File: config.mk
export PLATFORM = ihp-sg13g2
export DESIGN_NAME = uart_tx_arbiter
export DESIGN_NICKNAME = d
export VERILOG_FILES = /design/src/rtl/uart_tx_arbiter.sv
export SDC_FILE = /design/constraint.sdc
export NUM_CORES = 1
export LEC_CHECK = 0
export ABC_AREA = 1
export BUFFER_PORTS_ARGS = -buffer_cell sg13g2_buf_2
export CAP_MARGIN = 20
export CORE_ASPECT_RATIO = 0.9
export CORE_MARGIN = 35
export CORE_UTILIZATION = 35
export CTS_BUF_LIST = sg13g2_buf_8
export CTS_CLUSTER_DIAMETER = 200
export CTS_CLUSTER_SIZE = 4
export DETAILED_ROUTE_END_ITERATION = 7
export PLACE_DENSITY_LB_ADDON = 0.1
export SYNTH_ARGS = -nofsm -noshare
export SYNTH_HDL_FRONTEND = slang
export SYNTH_SLANG_ARGS = --single-unit
File: constraint.sdc
create_clock -name clk -period 0.95 [get_ports clk]
set_input_delay 0.095 -clock clk [delete_from_list [all_inputs] [get_ports clk]]
set_output_delay 0.095 -clock clk [all_outputs]
set_load 0.03 [all_outputs]
File: src/rtl/uart_tx_arbiter.sv
// Two-requester arbiter in front of a single UART transmitter.
// Bytes are accepted one per UART frame. A message (a run of bytes ending in
// last==1) keeps the transmitter locked to its owner; between messages the
// priority pointer alternates the requesters. A transmitter that never raises
// tx_busy after a start strobe is abandoned after BUSY_TIMEOUT cycles.
module uart_tx_arbiter #(
    parameter int unsigned BUSY_TIMEOUT = 1023
) (
    input  logic       clk,
    input  logic       rst,

    input  logic       req0_valid,
    input  logic [7:0] req0_data,
    input  logic       req0_last,
    output logic       req0_ready,

    input  logic       req1_valid,
    input  logic [7:0] req1_data,
    input  logic       req1_last,
    output logic       req1_ready,

    output logic       tx_start,
    output logic [7:0] tx_data_in,
    input  logic       tx_busy,

    output logic [1:0] grant,
    output logic       timeout_err
);

    typedef enum logic [1:0] {
        StIdle,
        StIssue,
        StWaitRise,
        StWaitFall
    } state_e;

    // Last counter value before the timeout fires.
    localparam logic [15:0] CntLast = 16'(BUSY_TIMEOUT - 1);

    state_e      state_q, state_d;
    logic        owner_q, owner_d;   // 0 = requester 0, 1 = requester 1
    logic        lock_q, lock_d;     // owner is mid-message
    logic        ptr_q, ptr_d;       // requester favoured when both are valid
    logic [15:0] cnt_q, cnt_d;
    logic        tx_start_q, tx_start_d;
    logic [7:0]  tx_data_q, tx_data_d;
    logic [1:0]  grant_q, grant_d;
    logic        timeout_q, timeout_d;

    logic        winner;
    logic        can_accept;
    logic        accept;
    logic [7:0]  acc_data;
    logic        acc_last;

    // Pick the requester that would be served if a byte were accepted now.
    always_comb begin
        winner = 1'b0;
        if (lock_q) begin
            winner = owner_q;
        end else if (req0_valid && req1_valid) begin
            winner = ptr_q;
        end else if (req1_valid) begin
            winner = 1'b1;
        end
    end

    // Ready is combinational so a byte is taken in the same cycle it is offered.
    always_comb begin
        can_accept = (state_q == StIdle) && !tx_busy && !rst;
        req0_ready = can_accept && !winner && req0_valid;
        req1_ready = can_accept && winner && req1_valid;
        accept     = req0_ready || req1_ready;
        acc_data   = winner ? req1_data : req0_data;
        acc_last   = winner ? req1_last : req0_last;
    end

    // Next-state logic for the FSM and all registered outputs.
    always_comb begin
        state_d    = state_q;
        owner_d    = owner_q;
        lock_d     = lock_q;
        ptr_d      = ptr_q;
        cnt_d      = cnt_q;
        tx_start_d = 1'b0;
        tx_data_d  = tx_data_q;
        timeout_d  = 1'b0;

        unique case (state_q)
            StIdle: begin
                if (accept) begin
                    tx_data_d  = acc_data;
                    owner_d    = winner;
                    tx_start_d = 1'b1;
                    state_d    = StIssue;
                    if (acc_last) begin
                        lock_d = 1'b0;
                        ptr_d  = ~winner;
                    end else begin
                        lock_d = 1'b1;
                    end
                end
            end
            StIssue: begin
                cnt_d   = '0;
                state_d = StWaitRise;
            end
            StWaitRise: begin
                if (tx_busy) begin
                    state_d = StWaitFall;
                end else if (cnt_q == CntLast) begin
                    // Transmitter never responded: drop the message and hand
                    // priority to the other side.
                    timeout_d = 1'b1;
                    lock_d    = 1'b0;
                    ptr_d     = ~owner_q;
                    state_d   = StIdle;
                end else begin
                    cnt_d = cnt_q + 16'd1;
                end
            end
            StWaitFall: begin
                if (!tx_busy) begin
                    state_d = StIdle;
                end
            end
            default: begin
                state_d = StIdle;
            end
        endcase

        // Grant follows the owner while a byte is in flight or a message is open.
        if ((state_d != StIdle) || lock_d) begin
            grant_d = owner_d ? 2'b10 : 2'b01;
        end else begin
            grant_d = 2'b00;
        end
    end

    // State and output registers with synchronous reset.
    always_ff @(posedge clk) begin
        if (rst) begin
            state_q    <= StIdle;
            owner_q    <= 1'b0;
            lock_q     <= 1'b0;
            ptr_q      <= 1'b0;
            cnt_q      <= '0;
            tx_start_q <= 1'b0;
            tx_data_q  <= 8'h00;
            grant_q    <= 2'b00;
            timeout_q  <= 1'b0;
        end else begin
            state_q    <= state_d;
            owner_q    <= owner_d;
            lock_q     <= lock_d;
            ptr_q      <= ptr_d;
            cnt_q      <= cnt_d;
            tx_start_q <= tx_start_d;
            tx_data_q  <= tx_data_d;
            grant_q    <= grant_d;
            timeout_q  <= timeout_d;
        end
    end

    assign tx_start    = tx_start_q;
    assign tx_data_in  = tx_data_q;
    assign grant       = grant_q;
    assign timeout_err = timeout_q;

endmodule

==> metrics.cfg, run 1 <==
[power]
p_per_area_nw_per_um2 = 700.0
total_leakage_power_nw = 263.7
p_total_mw = 3.561
peakVddDrop_mv = 7.429

[clocking]
clock_latency_ns = 0.17
root_buffer = buf_8
ctsHtreeMaxLevel = 3
clock_path_buffers = 2
clk_pin_slew_ns = 0.03
clock_sinks = 33
cts_made_buffers = 9
cts_tree = done
holdBufCountCts = 0

[setup_path]
end_kind = flip-flop
r2r-start = cnt_q[0]
r2r_end = cnt_q[9]
critPathMaxStageDelay_ns = 0.19
critPathSlowestCell = dfrbpq_2
worst_setup_path_start_kind = flip-flop
required_ns = 0.99
crit_fanout = 3
crit_top_cell = nand2b_1
crit_arrival_ns = 1.15
reg2regPathDepth = 10
path_cells = buf_2 -> nand2_2 -> nor2_2 -> inv_2 -> nor2_2 -> nand2b_1 -> nand2b_1 -> nand2b_1 -> nand3_1 -> a21oi_1
regToRegSetupSlack_ns = -0.16
path_class = flip-flop to flip-flop

[placement]
pre_cts_ws_ns = -0.1094
gp_congestion = 0.4914
place_inst = 353
post-dp-hpwl_mm = 5.473
placement.io_buffers = 36
dpl-instance-area_um2 = 4365

[global_route]
antenna_found_initial = 0
grt_pass1_wl_mm = 11.12
grt_pass1_vias = 1868
grt-ovfl-total = 0
grtUsageTotal_pct = 3.555
grt_max_degree = 9

[cells_and_area]
drive_gt1_share_pct = 40.31
final_cell_area_um2 = 5088
post-route-util_pct = 57.51
nNetsFinal = 405
diodes = 0
area_growth_pct = 54.83
final_cells = 387

[sta]
fanout_violations = 0
rsz0062_at_grt = yes
tightest_slew_ns = 0.1677
relSlewSlack_pct = 93.31
drv_slew = 0
hold_viol_final = 0
postLayoutSetupSlackWorst_ns = -0.1557
setup_viol = 32
period_share_pct = 116.4
hold_slack_ns = 0.1357
tns_ns = -2.471
clock.fmax_mhz = 904.4
skew_ns = 0.002707
period_needed_ns = 1.106

[detailed_routing]
metal4_length_um = 44
routed_wl_mm = 7.246
antenna_left = 0
firstDrtPassIters = 4
drc = 0
via_per_inst = 4.615
vias = 1786
wl_metal2_mm = 4.375
maxUsedRoutingLayer = Metal4
drt-initial-drc-count = 94
wl_per_cell_um = 18.72
wl_metal3_mm = 2.826

[floorplan]
num_rows = 23
start_util_pct = 37.14
die_h_um = 161.9
die_x_um = 172.1
tap_cells = 0
core_um2 = 8847
ios = 37
dieArea_um2 = 27870

[synth]
synth_area_um2 = 3286
ys_top_cells_by_area = dfrbpq_1, a21oi_1, nand2_1, nor2_1, nor2b_1
yosys.area.top_type = dfrbpq_1
synth_common_cells = dfrbpq_1, a21oi_1, nand2_1
synth_seq_cells = 33
synth-main-ff-cell = dfrbpq_1
yosysMostFrequentCell = dfrbpq_1
synth_cell_types = 25
synth_top_area_share_pct = 49.20
seq_area_frac_synth_pct = 49.20
synthCells = 221
ys_warn_count = 1
avgSynthCellArea_um2 = 14.87

[run_status]
outcome = finished, violations left
violations = negative setup slack

[job]
drv_cap = 0

[min_path]
worstHoldStart = req1_data[0]
hp-class = primary input to flip-flop
min_to = tx_data_in[0]
hold_depth = 3

## how the worst max path moves through the flow
| stage | start | endpoint | slack [ns] | cells past startpoint |
|---|---|---|---|---|
| CTS | state_q[0] | req0_ready | -0.13 | 8 |
| finish | cnt_q[0] | cnt_q[9] | -0.16 | 10 |
| global route | cnt_q[0] | cnt_q[9] | -0.27 | 10 |
| detailed placement | cnt_q[13] | cnt_q[11] | -0.11 | 11 |
| global placement | lock_q | tx_data_in[4] | -0.1 | 9 |
| floorplan | lock_q | grant[1] | -0.05 | 11 |
## report_power, final
part           switching, mW  internal, mW  total (mW)
clock                  0.414         0.716        1.13
sequential            0.0173          1.96        1.98
combinational          0.241         0.215       0.456
## cells by family after synthesis
kind of cell           synth area share (%)
AND/OR/NAND/NOR                       30.26
flip-flops                            49.20
AO/OA/AOI/OAI                         12.04
XOR/XNOR                             0.4417
other                                0.2209
buffers and inverters                 7.841
## area by class of cell
type	instances	area, µm²
sequential	33	1640
multi-input combinational	157	1624
timing repair buffer	125	1176
inverter	23	157.9
clock inverter	7	38.10
tie	33	239.5
clock buffer	9	212.3
fill	516	3759
## critical path: cells and delay by family (launching register included)
kind / cells / cell delay, ns
AO/OA/AOI/OAI: 1 / 0.09
buffers and inverters: 2 / 0.13
flip-flops: 1 / 0.19
AND/OR/NAND/NOR: 7 / 0.55
## state kept, by name, summed over array words and instances (netlist names), 2 cells and up
name,count
cnt_q,16
grant,2
state_q,2
tx_data_in,8
## cells in the final DEF (no fill, tap or decap), drive strengths merged
master	count
nand4	1
nand3b	1
a22oi	1
inv	30
dfrbpq	33
buf	134
nand3	9
a21oi	28
xnor2	1
tiehi	33
nor2b	18
nor2	31
nand2b	5
a21o	1
nand2	35
nor3	12
o21ai	13
and2	1
## routing by layer
metal	track usage, %	vias up
Metal3	5.596	12
Metal2	8.940	736
Metal5	0	-
Metal1	-	1038
Metal4	0	0
## timing repair
action                     CTS  global route
pin swaps                   25            27
setup endpoints to repair   32            35
setup buffers               18             8
resized for setup           41            29
Note: power is estimated with default switching activity, not from simulation.
==> inputs of run 2 (changes only) <==
Settings changed: CORE_ASPECT_RATIO 0.9 to 1.4.
==> run 2 against run 1 <==
Against the previous run:
- the flow still finishes with violations (negative setup slack)
- cell count fell by 0.52%
- count of clock-buffer cells in the layout did not move
- setup slack got worse by 0.042 ns
- critical path depth fell by 1
- first-iteration DRC count fell by 17%
- sequential share of layout area fell by 0.94 points
- fmax fell by 3.6%
- non-clock buffer count fell by 2
- combinational power rose by 9.2%
- critical endpoint is now cnt_q[15]
==> metrics.cfg, run 2 (same netlist as run 1, synthesis figures left out) <==
[cells_and_area]
final_cell_mix = buf_1, buf_2, tiehi, nand2_2, nor2_2
drive_gt1_share_pct = 41.30  ; +0.99 points
post-route-util_pct = 58.46  ; +0.95 points
final_cells = 385  ; -0.52%
layout_commonest_cell = buf_1
area_growth_pct = 59.14
largest_reg_flops = 16  ; unchanged
final_cell_area_um2 = 5229  ; +2.8%
nNetsFinal = 403  ; -0.49%
diodes = 0  ; unchanged
regMostFlops = cnt_q

[detailed_routing]
routed_wl_mm = 7.775  ; +7.3%
antenna_left = 0  ; unchanged
drc = 0  ; unchanged
drt-initial-drc-count = 78  ; -17%
wl_per_cell_um = 20.19  ; +7.9%
via_per_inst = 4.730  ; +2.5%
vias = 1821  ; +2.0%
firstDrtPassIters = 4  ; unchanged

[setup_path]
crit_buf_inv = 2  ; unchanged
reg2regPathDepth = 9  ; -1
path_cells = buf_1 -> nand2_2 -> nor2_2 -> nand2_2 -> nor3_2 -> buf_1 -> nand4_1 -> nand2_1 -> nor2b_1
path_class = flip-flop to flip-flop
worst_setup_path_start_kind = flip-flop
critPathSlowestCell = dfrbpq_2
critPathMaxStageDelay_ns = 0.19  ; about the same
crit_family = simple AND/OR/NAND/NOR gates
required_ns = 1.01  ; +0.02 ns
crit_arrival_ns = 1.21  ; +0.06 ns
crit_fanout = 4  ; +1
end_kind = flip-flop
critical_path_cell_count = 9  ; -1

[run_status]
violations = negative setup slack
outcome = finished, violations left

[floorplan]
die_x_um = 151.9  ; -12%
dieArea_um2 = 28050  ; +0.62%
tap_cells = 0  ; unchanged
ios = 37  ; unchanged
die_h_um = 184.6  ; +14%
core_um2 = 8945  ; +1.1%
num_rows = 29  ; +26%
start_util_pct = 36.73  ; -0.41 points

[sta]
clock.fmax_mhz = 871.6  ; -3.6%
skew_ns = 0.003649  ; +0.0009412 ns
postLayoutSetupSlackWorst_ns = -0.1973  ; -0.04161 ns
tightest_slew_ns = 0.2145  ; +0.04680 ns
relSlewSlack_pct = 91.44  ; -1.9 points
fanout_violations = 0  ; unchanged
drv_slew = 0  ; unchanged
hold_viol_final = 0  ; unchanged
setup_viol = 33  ; +3.1%
period_share_pct = 120.8  ; +4.4 points
rsz0062_at_grt = yes
period_needed_ns = 1.147  ; +0.04161 ns

[placement]
pre_cts_ws_ns = -0.1590  ; -0.04956 ns
gp_congestion = 0.4947  ; +0.67%
place_inst = 351  ; -0.57%
dpl-instance-area_um2 = 4373  ; +0.17%
placement.io_buffers = 36  ; unchanged
post-dp-hpwl_mm = 5.821  ; +6.4%

[global_route]
grt_use_metal2_pct = 10.21  ; +1.3 points
use_metal3_pct = 5.471  ; -0.13 points
grt_pass1_vias = 1885  ; +0.91%
grt-ovfl-total = 0  ; unchanged
grt_max_degree = 9  ; unchanged
grtUsageTotal_pct = 3.779  ; +0.22 points
busiest_layer = Metal2
antenna_found_initial = 0  ; unchanged
use_metal4_pct = 0  ; unchanged
grt_pass1_wl_mm = 11.76  ; +5.8%

[clocking]
ctsHtreeMaxLevel = 3  ; unchanged
cts_tree = done
cts_made_buffers = 9  ; unchanged
clk_pin_slew_ns = 0.03  ; about the same
clock_sinks = 33  ; unchanged
clock_path_buffers = 2  ; unchanged
root_buffer = buf_8
clock_latency_ns = 0.17  ; about the same

[job]
drv_cap = 0  ; unchanged

[power]
peakVddDrop_mv = 7.365  ; -0.85%
total_leakage_power_nw = 264.0  ; about the same
p_per_area_nw_per_um2 = 690.7  ; -1.3%

[min_path]
hp-class = primary input to flip-flop
hold_depth = 3  ; unchanged

==> run 2: changes by cell type in the layout (fill, tap and decap cells not counted), sizes merged <==
cell,before,now
buf,134,132
==> run 2: tightest hold or removal path: stages <==
cell,delay (ns)
buf_2,0.06
a21oi_1,0.06
a21oi_1,0.05
==> run 2: metrics by stage <==
stage / setup TNS, ns / total power [mW] / hold WS [ns]
after floorplan: -0.3118 / 2.210 / 0.2157
after global placement: -2.936 / 2.377 / 0.2789
after detailed placement: -3.436 / 2.378 / 0.2830
after CTS: -3.128 / 3.587 / 0.1234
after global routing: -7.334 / 3.759 / 0.1287
final: -4.021 / 3.612 / 0.1342
==> run 2: what timing repair did <==
item                                   4_1_cts  5_1_grt
pin swaps                                   30       26
endpoints found under the hold margin        0        0
hold buffers                                 0        0
setup buffers                               12       14
setup endpoints to repair                   35       35
resized for setup                           47       33
==> run 2: path summary, 6_finish.rpt <==
path / start / end / slack (ns)
max: cnt_q[0] / cnt_q[15] / -0.20
min reg2reg: cnt_q[13] / cnt_q[13] / 0.32
min: req1_data[0] / tx_data_in[0] / 0.13
max reg2reg: cnt_q[0] / cnt_q[15] / -0.20
==> run 2: layer usage <==
layer / share of wire, % / vias up / wire, µm
Metal5: 0 / - / 0
Metal4: 1.9 / 0 / 145
Metal3: 38 / 34 / 2969
Metal2: 60 / 758 / 4660
Metal1: - / 1029 / -
==> run 2: layout make-up <==
| class | count | area (µm²) |
|---|---|---|
| multi-input combinational | 157 | 1633 |
| sequential | 33 | 1637 |
| clock buffer | 9 | 212.3 |
| clock inverter | 7 | 38.10 |
| timing repair buffer | 123 | 1301 |
| tie | 33 | 239.5 |
| fill | 520 | 3716 |
| inverter | 23 | 168.7 |
==> run 2: where the power goes <==
| part | internal (mW) | switching (mW) |
|---|---|---|
| Clock | 0.716 | 0.422 |
| Sequential | 1.96 | 0.0183 |
| Combinational | 0.245 | 0.253 |
